### config.mk
export PLATFORM = ihp-sg13g2
export DESIGN_NAME = mem_port_arbiter
export DESIGN_NICKNAME = d
export VERILOG_FILES = /design/src/rtl/lc3b_types.sv /design/src/rtl/arb_rr_pick.sv /design/src/rtl/mem_port_arbiter.sv
export SDC_FILE = /design/constraint.sdc
export NUM_CORES = 1
export LEC_CHECK = 0
export BUFFER_PORTS_ARGS = -buffer_cell sg13g2_buf_2
export CAP_MARGIN = 30
export CORE_MARGIN = 24
export CORE_UTILIZATION = 33
export DETAILED_ROUTE_END_ITERATION = 8
export MAX_ROUTING_LAYER = Metal4
export PLACE_DENSITY = 0.72
export SYNTH_ARGS = -nofsm -noshare
export SYNTH_HDL_FRONTEND = slang
export SYNTH_HIERARCHICAL = 1
export SYNTH_SLANG_ARGS = --single-unit
### constraint.sdc
create_clock -name clk -period 1.35 [get_ports clk]
set_input_delay 0 -clock clk [delete_from_list [all_inputs] [get_ports clk]]
set_output_delay 0 -clock clk [all_outputs]
set_load 0.02 [all_outputs]
### src/rtl/lc3b_types.sv
// Shared types for the LC-3b memory subsystem.
// Holds the arbiter FSM state encoding and the channel-count limit.
package lc3b_types;

    typedef enum logic {
        ARB_IDLE = 1'b0,
        ARB_BUSY = 1'b1
    } arb_state_t;

    localparam int ARB_MAX_CH = 8;

endpackage

### src/rtl/arb_rr_pick.sv
// Rotated priority search: the first requesting channel at or after base wins.
// The arbiter ties base to zero to get fixed lowest-index priority.
module arb_rr_pick #(
    parameter int NUM_CH = 2,
    parameter int CH_W   = $clog2(NUM_CH)
) (
    input  logic [NUM_CH-1:0] req,
    input  logic [CH_W-1:0]   base,
    output logic [CH_W-1:0]   winner,
    output logic              valid
);

    logic [CH_W:0]   sum_s;
    logic [CH_W-1:0] cand_s;

    // Walk channels base, base+1, ... modulo NUM_CH and keep the first hit.
    always_comb begin
        winner = {CH_W{1'b0}};
        valid  = 1'b0;
        sum_s  = {(CH_W+1){1'b0}};
        cand_s = {CH_W{1'b0}};
        for (int i = 0; i < NUM_CH; i++) begin
            sum_s = {1'b0, base} + (CH_W+1)'(i);
            if (sum_s >= (CH_W+1)'(NUM_CH)) begin
                sum_s = sum_s - (CH_W+1)'(NUM_CH);
            end else begin
                sum_s = sum_s;
            end
            cand_s = sum_s[CH_W-1:0];
            if (!valid && req[cand_s]) begin
                valid  = 1'b1;
                winner = cand_s;
            end else begin
                valid  = valid;
            end
        end
    end

endmodule

### src/rtl/mem_port_arbiter.sv
// Merges NUM_CH request ports onto one registered physical-memory port.
// Define ARB_RR_EN for round-robin fairness; otherwise lowest index wins.
module mem_port_arbiter
    import lc3b_types::*;
#(
    parameter int NUM_CH = 2,
    parameter int ADDR_W = 16,
    parameter int DATA_W = 16,
    parameter int CH_W   = $clog2(NUM_CH)
) (
    input  logic                     clk,
    input  logic                     rst_n,
    input  logic [NUM_CH-1:0]        ch_read,
    input  logic [NUM_CH-1:0]        ch_write,
    input  logic [NUM_CH*ADDR_W-1:0] ch_addr,
    input  logic [NUM_CH*DATA_W-1:0] ch_wdata,
    output logic [NUM_CH-1:0]        ch_resp,
    output logic [DATA_W-1:0]        ch_rdata,
    output logic                     mem_read,
    output logic                     mem_write,
    output logic [ADDR_W-1:0]        mem_address,
    output logic [DATA_W-1:0]        mem_wdata,
    input  logic                     mem_resp,
    input  logic [DATA_W-1:0]        mem_rdata,
    output logic [CH_W-1:0]          grant_id,
    output logic                     busy
);

    arb_state_t        state_q, state_d;
    logic [CH_W-1:0]   grant_q, grant_d;
    logic [ADDR_W-1:0] addr_q, addr_d;
    logic [DATA_W-1:0] wdata_q, wdata_d;
    logic              rd_q, rd_d;
    logic              wr_q, wr_d;
    logic [CH_W-1:0]   base_s;
    logic [CH_W-1:0]   win_s;
    logic              any_s;
    logic [NUM_CH-1:0] req_s;
    logic [ADDR_W-1:0] addr_a [NUM_CH];
    logic [DATA_W-1:0] wdata_a [NUM_CH];

    for (genvar g = 0; g < NUM_CH; g++) begin : g_unpack
        assign addr_a[g]  = ch_addr[g*ADDR_W +: ADDR_W];
        assign wdata_a[g] = ch_wdata[g*DATA_W +: DATA_W];
    end

    assign req_s = ch_read | ch_write;

`ifdef ARB_RR_EN
    logic [CH_W-1:0] ptr_q, ptr_d;
    assign base_s = ptr_q;

    // Round-robin pointer: search restarts just past the last winner.
    always_ff @(posedge clk or negedge rst_n) begin
        if (!rst_n) begin
            ptr_q <= {CH_W{1'b0}};
        end else begin
            ptr_q <= ptr_d;
        end
    end

    // Next pointer on a fresh grant, wrapping at NUM_CH.
    always_comb begin
        ptr_d = ptr_q;
        if (state_q == ARB_IDLE && any_s) begin
            if (win_s == CH_W'(NUM_CH-1)) begin
                ptr_d = {CH_W{1'b0}};
            end else begin
                ptr_d = win_s + CH_W'(1);
            end
        end else begin
            ptr_d = ptr_q;
        end
    end
`else
    assign base_s = {CH_W{1'b0}};
`endif

    arb_rr_pick #(
        .NUM_CH (NUM_CH),
        .CH_W   (CH_W)
    ) u_pick (
        .req    (req_s),
        .base   (base_s),
        .winner (win_s),
        .valid  (any_s)
    );

    // FSM and operand latch: capture the winner in IDLE, hold until mem_resp.
    always_comb begin
        state_d = state_q;
        grant_d = grant_q;
        addr_d  = addr_q;
        wdata_d = wdata_q;
        rd_d    = rd_q;
        wr_d    = wr_q;
        case (state_q)
            ARB_IDLE: begin
                if (any_s) begin
                    state_d = ARB_BUSY;
                    grant_d = win_s;
                    addr_d  = addr_a[win_s];
                    wdata_d = wdata_a[win_s];
                    wr_d    = ch_write[win_s];
                    rd_d    = ~ch_write[win_s];
                end else begin
                    state_d = ARB_IDLE;
                end
            end
            ARB_BUSY: begin
                if (mem_resp) begin
                    state_d = ARB_IDLE;
                    rd_d    = 1'b0;
                    wr_d    = 1'b0;
                end else begin
                    state_d = ARB_BUSY;
                end
            end
            default: begin
                state_d = ARB_IDLE;
                rd_d    = 1'b0;
                wr_d    = 1'b0;
            end
        endcase
    end

    // State and latched-access registers.
    always_ff @(posedge clk or negedge rst_n) begin
        if (!rst_n) begin
            state_q <= ARB_IDLE;
            grant_q <= {CH_W{1'b0}};
            addr_q  <= {ADDR_W{1'b0}};
            wdata_q <= {DATA_W{1'b0}};
            rd_q    <= 1'b0;
            wr_q    <= 1'b0;
        end else begin
            state_q <= state_d;
            grant_q <= grant_d;
            addr_q  <= addr_d;
            wdata_q <= wdata_d;
            rd_q    <= rd_d;
            wr_q    <= wr_d;
        end
    end

    // Completion pulse routed to the owner; stray responses in IDLE are dropped.
    always_comb begin
        ch_resp = {NUM_CH{1'b0}};
        if (state_q == ARB_BUSY && mem_resp) begin
            ch_resp[grant_q] = 1'b1;
        end else begin
            ch_resp = {NUM_CH{1'b0}};
        end
    end

    assign ch_rdata    = mem_rdata;
    assign mem_read    = rd_q;
    assign mem_write   = wr_q;
    assign mem_address = addr_q;
    assign mem_wdata   = wdata_q;
    assign grant_id    = grant_q;
    assign busy        = (state_q == ARB_BUSY);

endmodule
==> metrics, run 1 <==
outcome=complete, no violations; min-delay worst type=primary input to output port; max-fanout violation count=0; final wirelength=roughly 9 mm; Comb pwr share=0.348; Int Pwr=approximately 3.0 mW; final worst-path cycle share=0.7241; GR Overflow Total=0; antenna viol nets, final=0; # Taps=0; net switching power=1.267 mW; # setup viols final=0; htree depth=3; fill count=600; Pleak=339.4 nW; full die area=~0.022 mm²; core area=0.009859 mm²; register area=0.001764 mm²; clock slew at the register clock pins of the worst setup and hold paths=approximately 0.04 ns; CP Class=flip-flop to flip-flop; final instance area=0.004946 mm²; Placement Setup Slack=0.2898 ns; vias in the first global route=1915; Multi-input gate area=0.001276 mm²; max-slew violations=0; clock root cell=buf_4; Reg power frac=0.533; CP Launch Type=flip-flop; gpl congestion=about 0.69; Synth Warn #=4; post-synthesis cell count=213; Final WS setup=roughly 0.37 ns; Sw Share=0.2960; post-route setup TNS=0 ns; placed cell area=0.004287 mm²; slew margin rel.=0.9059; DRT iter0 DRCs=81; I/O pins=approximately 140; Area Overhead vs Synth=47.67%; Antenna Diode Count=0; Port Buffers=108; Final HPWL DP=7.219 mm; Die Height=148.7 µm; Max Fanout on Critical Path=8; kind of end point of the critical path=flip-flop; Clock Path Buffers=2; commonest cells after routing, fill and taps aside=buf_2 (112), dfrbpq_1 (36), o21ai_1 (34); vias per cell=5.025; WL/cell=25.14 µm; die width=148.7 µm; commonest non-fill, non-tap cell in the layout=buf_2; post-synth cell types=18; TritonCTS clock tree=built; min Tclk post-route=around 1 ns; Max VDD drop=between 6 and 7 mV; final clock skew=between 0.003 and 0.004 ns; clk sink count=36; mean post-synth cell area=15.72 µm²; sequential share of the synthesized area=0.5265; Max Freq=1.023 GHz; Max-cap violations=0; Total GRT Usage=0.07951; Synth Cell Area=around 0.0033 mm²; Clk Latency, worst-skew pair=0.23 ns; row cnt=26; arrival time worst endpoint=1.07 ns; Power Dens Cells=between 800 and 900 mW/mm²; via count=roughly 1800; Seq cells post-synth=36; Slew @ Worst Pin=0.2360 ns; Starting Density=0.3397; WP data required=1.45 ns; syn nets=300; number of buffers created by CTS=9; initial antenna violation count=0; ratio of cells with drive above 1 in the final layout=0.3370; largest net degree at the start of global routing=9; DRC errors left=0; first-pass GRT wire length=13.41 mm; RSZ-0062 raised after global routing=no; post-CTS setup buffer count=0; fin nets=450; Clock Power Share=0.119; Final Hold Fails=0; first-pass iteration count of the detailed router=4
-- registers in the layout, indices dropped and copies added (netlist names) --
signal	count
busy	1
mem_address	16
mem_read	1
mem_write	1
mem_wdata	16
grant_id	1
-- worst max-delay path, cell delays in order (launching register included) --
cell	delay (ns)
dfrbpq_1	0.21
nand2b_1	0.19
buf_8	0.13
buf_1	0.07
buf_1	0.13
o21ai_1	0.12
-- final cells by class --
class | instances | area share
clock buffers | 9 | 0.02641
clock inverters | 4 | 0.004402
inverters | 1 | 0.001101
multi-input cells | 144 | 0.2579
flip-flops and latches | 36 | 0.3566
tie cells | 1 | 0.001467
repair buffers | 170 | 0.3522
-- metal layers --
layer / routed length [µm] / GRT usage / part of all wire
Metal4: 170 / 0.0004207 / 0.019
Metal2: 5148 / 0.1470 / 0.56
Metal3: 3858 / 0.08836 / 0.42
Metal5: 0 / - / 0
-- cell families (layout without fill, tap and decap cells) --
| logic type | Yosys count | count (layout) | synth area share |
|---|---|---|---|
| AOI/OAI and AO/OA | 66 | 66 | 0.1788 |
| buffers and inverters | 32 | 184 | 0.09047 |
| DFF | 36 | 36 | 0.5265 |
| muxes | 3 | 3 | 0.01625 |
| other | 1 | 1 | 0.002167 |
| and+or+nand+nor | 75 | 75 | 0.1858 |
-- through the flow --
| stage | utilization | total power [mW] | hold WS [ns] | cells |
|---|---|---|---|---|
| 2_1_floorplan | - | 3.150 | 0.07382 | 213 |
| 3_3_place_gp | 0.4349 | 3.733 | 0.00007988 | 321 |
| 3_5_place_dp | 0.4349 | 3.765 | 0.00007988 | 321 |
| 4_1_cts | 0.5000 | 4.331 | 0.00007988 | 364 |
| 5_1_grt | 0.5017 | 4.547 | 0.0001301 | 365 |
| 6_report | 0.5017 | 4.282 | 0.00001749 | 365 |
-- power by group through the flow --
stage / registers, mW / clock network, mW / logic, mW
final: 2.28 / 0.508 / 1.49
after global routing: 2.33 / 0.569 / 1.65
after detailed placement: 2.30 / 0 / 1.46
after global placement: 2.29 / 0 / 1.44
after CTS: 2.29 / 0.522 / 1.52
after floorplan: 2.55 / 0 / 0.597
-- worst paths after layout --
check	startpoint	to	slack, ns	depth (start not counted)
worst max-delay path	busy$_DFF_PN0_	mem_address[13]$_DFFE_PN0P_	0.37	5
worst min-delay path	mem_rdata[2]	ch_rdata[2]	0.00002	0
worst max register to register	busy$_DFF_PN0_	mem_address[13]$_DFFE_PN0P_	0.37	5
worst min register to register	mem_address[2]$_DFFE_PN0P_	mem_address[2]$_DFFE_PN0P_	0.29	2
max in group asynchronous	rst_n	mem_address[14]$_DFFE_PN0P_	0.94	3
min in group asynchronous	rst_n	mem_address[0]$_DFFE_PN0P_	0.03	1
-- repair_timing --
| item | CTS | global route |
|---|---|---|
| hold buffers | 30 | 1 |
| hold endpoints to repair | 30 | 1 |
| gates resized for setup | 0 | 0 |
-- cells in the mapped netlist --
cell      count  share of area
buf_8         3          0.021
inv_1         1         0.0016
nor2b_1      32          0.087
nand2b_1      2         0.0054
a21oi_1      32          0.087
buf_4         1         0.0043
buf_2         9          0.024
o21ai_1      34          0.092
and2_1        2         0.0054
buf_1        18          0.039
dfrbpq_1     36           0.53
tielo         1         0.0022
nand2_1      33          0.072
mux2_1        3          0.016
or2_1         3         0.0081
and3_1        1         0.0038
nor2_1        1         0.0022
nand3_1       1         0.0027
Note: power is estimated with default switching activity, not from simulation.
==> inputs of run 2 (changes only) <==
Clock period 1.35 ns to 0.9 ns, I/O delays scaled along.
==> metrics, run 2 (synthesis gave the netlist of run 1 again) <==
slew margin rel.=0.9122 (+0.006295); # Taps=0 (unchanged); vias per cell=5.052 (+0.54%); outcome=complete, no violations; antenna viol nets, final=0 (unchanged); Final HPWL DP=7.232 mm (+0.17%); core area=0.009859 mm² (unchanged); Die Height=148.7 µm (unchanged); vias in the first global route=1958 (+2.2%); min Tclk post-route=0.8011 ns; arrival time worst endpoint=0.80 ns (-0.27 ns); Area Overhead vs Synth=50.60%; max-fanout violation count=0 (unchanged); placed insts=324 (+0.93%); Port Buffers=108 (unchanged); Total GRT Usage=0.07945 (about the same); clock root cell=buf_4; final clock skew=0.005755 ns (+0.001856 ns); min-delay worst type=primary input to output port; WP data required=0.90 ns (-0.55 ns); final wirelength=9.136 mm (-0.45%); initial antenna violation count=0 (unchanged); fin nets=451 (+0.22%); TritonCTS clock tree=built; commonest non-fill, non-tap cell in the layout=buf_2; Clk Latency, worst-skew pair=0.23 ns (about the same); first-pass iteration count of the detailed router=4 (unchanged); CP Launch Type=flip-flop; final instance area=0.005044 mm² (+2.0%); Final Hold Fails=0 (unchanged); max-slew violations=0 (unchanged); clk sink count=36 (unchanged); Max Freq=1.248 GHz; largest net degree at the start of global routing=9 (unchanged); post-route insts no fill=366 (+0.27%); number of buffers created by CTS=9 (unchanged); Pleak=340.0 nW (+0.18%); placed cell area=0.004413 mm² (+2.9%); final worst-path cycle share=0.8901; die width=148.7 µm (unchanged); GR Overflow Total=0 (unchanged); row cnt=26 (unchanged); via count=1849 (+0.82%); post-CTS setup buffer count=0 (unchanged); clock slew at the register clock pins of the worst setup and hold paths=0.04 ns (about the same); gpl congestion=0.6990 (+1.4%); Starting Density=0.3397 (unchanged); I/O pins=141 (unchanged); DRT iter0 DRCs=104 (+28%); ratio of cells with drive above 1 in the final layout=0.3716 (+0.03460); Placement Setup Slack=-0.006577 ns (-0.2964 ns); post-route setup TNS=0 ns (unchanged); CP Class=flip-flop to output port; Max-cap violations=0 (unchanged); Slew @ Worst Pin=0.2202 ns (-0.01579 ns); total power draw=6.533 mW (+53%); DRC errors left=0 (unchanged); commonest cells after routing, fill and taps aside=buf_2 (119), dfrbpq_1 (36), o21ai_1 (34); WL/cell=24.96 µm (-0.72%); htree depth=3 (unchanged); Final WS setup=0.09888 ns (-0.2735 ns); # setup viols final=0 (unchanged); full die area=0.02213 mm² (unchanged); first-pass GRT wire length=13.49 mm (+0.54%); Max Fanout on Critical Path=4 (-4); Power Dens Cells=1295 mW/mm² (+50%); Antenna Diode Count=0 (unchanged); kind of end point of the critical path=output port; Max VDD drop=11.05 mV (+72%); RSZ-0062 raised after global routing=no; Clock Path Buffers=2 (unchanged)
==> run 2: cell count changes in the layout (fill, tap and decap cells not counted) <==
cell,delta
nand2b_2,+1
buf_2,+7
buf_1,-9
dlygate4sd3_1,-2
buf_4,-1
buf_8,+6
nand2b_1,-1
==> run 2: stage by stage <==
stage / utilization / hold WS, ns
2_1_floorplan: - / 0.07382
3_3_place_gp: 0.4476 / 0.00007988
3_5_place_dp: 0.4476 / 0.00007988
4_1_cts: 0.5094 / 0.00007988
5_1_grt: 0.5116 / 0.0001301
6_report: 0.5116 / 0.00001749
==> run 2: layer usage <==
layer	up-vias	wire (µm)	GRT usage
Metal1	1018	-	-
Metal3	20	3774	0.08675
Metal2	811	5232	0.1489
Metal4	0	130	0.0004207
Metal5	-	0	-
==> run 2: timing repair <==
item / 4_1_cts / 5_1_grt
endpoints found under the setup margin: 0 / 4
endpoints found under the hold margin: 28 / 1
resized for setup: 0 / 1
hold buffers: 28 / 1
==> run 2: power by group <==
part / switching, mW / total [mW] / internal, mW
clock network: 0.377 / 0.756 / 0.379
registers: 0.240 / 3.42 / 3.18
logic: 1.30 / 2.36 / 1.05
==> run 2: worst max-delay path: stages (launching register included) <==
cell      delay (ns)
dfrbpq_1        0.19
buf_1           0.11
nand2_1         0.10
nor2_1          0.07
buf_2           0.11
==> run 2: area by class of cell <==
class                   instances  area, µm²
tie cells                       1      7.258
clock buffers                   9      130.6
fillers                       579       4815
multi-input cells             144       1281
repair buffers                171       1834
clock inverters                 4      21.77
inverters                       1      5.443
flip-flops and latches         36       1764
==> run 2: final timing paths <==
kind,startpoint,endpoint,slack (ns),depth (start not counted)
max in group asynchronous,rst_n,mem_wdata[15]$_DFFE_PN0P_,0.61,2
max reg2reg,busy$_DFF_PN0_,mem_address[4]$_DFFE_PN0P_,0.12,4
min,mem_rdata[2],ch_rdata[2],0.00002,0
min in group asynchronous,rst_n,grant_id$_DFFE_PN0P_,0.11,2
max,busy$_DFF_PN0_,ch_resp[0],0.1,4
min reg2reg,mem_wdata[10]$_DFFE_PN0P_,mem_wdata[10]$_DFFE_PN0P_,0.28,2
==> inputs of run 3 (changes only) <==
Settings changed: PLACE_DENSITY 0.72 to 0.67.
==> metrics, run 3 (synthesis gave the netlist of run 1 again) <==
outcome=complete, no violations; core area=0.009859 mm² (unchanged); Antenna Diode Count=0 (unchanged); reg-to-reg startpoint=busy$_DFF_PN0_; fin nets=456 (+1.1%); Worst R2R Setup Slack=0.1 ns (-0.02 ns); Final HPWL DP=7.390 mm (+2.2%); CP Launch Type=flip-flop; min-delay worst type=primary input to output port; Starting Density=0.3397 (unchanged); worst reg2reg endpoint=mem_wdata[15]$_DFFE_PN0P_; Comb pwr share=0.361 (about the same); full die area=0.02213 mm² (unchanged); GR Overflow Total=0 (unchanged); # setup viols final=0 (unchanged); Worst R2R Path Depth=5 (+1); Placement Setup Slack=-0.02027 ns (-0.01370 ns); Clock Power Share=0.114 (-0.002); final worst-path cycle share=0.8932 (+0.003034); Clk Latency, worst-skew pair=0.22 ns (about the same); RSZ-0062 raised after global routing=no; Final WS setup=0.09615 ns (-0.002730 ns); DRT iter0 DRCs=122 (+17%); CP Class=flip-flop to flip-flop; post-route setup TNS=0 ns (unchanged); Sw Share=0.2908 (-0.003016); gpl congestion=0.6778 (-3.0%); DRC errors left=0 (unchanged); commonest cells after routing, fill and taps aside=buf_2 (114), dfrbpq_1 (36), o21ai_1 (34); Final Hold Fails=0 (unchanged); WP data required=0.98 ns (+0.08 ns); Area Overhead vs Synth=53.14%; slew margin rel.=0.9151 (+0.002887); number of buffers created by CTS=9 (unchanged); largest net degree at the start of global routing=9 (unchanged); final clock skew=0.003178 ns (-0.002577 ns); Max VDD drop=20.31 mV (+84%); post-CTS setup buffer count=0 (unchanged); htree depth=3 (unchanged); antenna viol nets, final=0 (unchanged); Max Freq=1.244 GHz (-0.34%); Total GRT Usage=0.07900 (-0.0004453); max-slew violations=0 (unchanged); commonest non-fill, non-tap cell in the layout=buf_2; vias per cell=4.978 (-1.5%); net switching power=1.885 mW (-1.8%); clk sink count=36 (unchanged); Power Dens Cells=1264 mW/mm² (-2.4%); initial antenna violation count=0 (unchanged); min Tclk post-route=0.8038 ns (+0.002730 ns); # Taps=0 (unchanged); Port Buffers=108 (unchanged); Fin Hold WS=0.00001750 ns (+0.000000002100 ns); row cnt=26 (unchanged); first-pass iteration count of the detailed router=4 (unchanged); Min-Delay Startpoint=mem_rdata[15]; final wirelength=9.165 mm (+0.32%); vias in the first global route=1962 (+0.20%); Slew @ Worst Pin=0.2130 ns (-0.007239 ns); Die Height=148.7 µm (unchanged); Clock Path Buffers=2 (unchanged); arrival time worst endpoint=0.89 ns (+0.09 ns); Max-cap violations=0 (unchanged); ratio of cells with drive above 1 in the final layout=0.3639 (-0.007703); clock root cell=buf_4; Reg power frac=0.525 (about the same); Int Pwr=4.597 mW (-0.35%); first-pass GRT wire length=13.55 mm (+0.48%); clock slew at the register clock pins of the worst setup and hold paths=0.04 ns (about the same); kind of end point of the critical path=flip-flop; Pleak=333.9 nW (-1.8%); end of the critical path=mem_wdata[15]$_DFFE_PN0P_; Max Fanout on Critical Path=6 (+2); WL/cell=24.70 µm (-1.0%); max-fanout violation count=0 (unchanged); Worst Setup SP=busy$_DFF_PN0_; final core utilization=0.5202 (+0.008649); via count=1847 (-0.11%); I/O pins=141 (unchanged); TritonCTS clock tree=built; die width=148.7 µm (unchanged)
## run 3: layout make-up
class                      count  area, µm²
fill                         588       4730
timing repair buffer         176       1925
sequential                    36       1764
multi-input combinational    144       1276
clock buffer                   9      130.6
clock inverter                 4      21.77
tie                            1      7.258
inverter                       1      5.443
## run 3: critical path, cell delays in order (launching register included)
cell and delay, ns:
dfrbpq_1 0.19, nand2b_1 0.10, buf_2 0.12, buf_1 0.13
nand2_1 0.08, o21ai_1 0.05
## run 3: timing repair
| item | CTS | global route |
|---|---|---|
| hold buffers | 30 | 1 |
| setup endpoints to repair | 0 | 1 |
| resized for setup | 0 | 1 |
| hold endpoints to repair | 30 | 2 |
## run 3: how the worst min path moves through the flow
stage,slack [ns],depth (start not counted),end
after detailed placement,0.00008,0,ch_rdata[0]
after global routing,0.0001,0,ch_rdata[5]
after floorplan,0.07,1,busy$_DFF_PN0_
after CTS,0.00008,1,mem_address[13]$_DFFE_PN0P_
final,0.00002,0,ch_rdata[15]
after global placement,0.00008,0,ch_rdata[0]
## run 3: per-layer routing
| metal | vias to the layer above | routed length (µm) | GRT usage |
|---|---|---|---|
| Metal1 | 1031 | - | - |
| Metal2 | 804 | 5414 | 0.1546 |
| Metal3 | 12 | 3681 | 0.08160 |
| Metal4 | 0 | 69 | 0 |
| Metal5 | - | 0 | - |
## run 3: power groups by stage
stage               Sequential [mW]  Combinational [mW]  Clock (mW)
floorplan                      3.83               0.895           0
global placement               3.43                2.27           0
detailed placement             3.44                2.29           0
CTS                            3.42                2.38       0.767
global route                   3.48                2.58       0.842
finish                         3.40                2.34       0.740
## run 3: through the flow
stage / std cells / area (µm²) / power, mW
detailed placement: 327 / 4469 / 5.733
floorplan: 213 / 3349 / 4.725
finish: 371 / 5129 / 6.482
CTS: 370 / 5111 / 6.560
global route: 371 / 5129 / 6.898
global placement: 327 / 4469 / 5.699
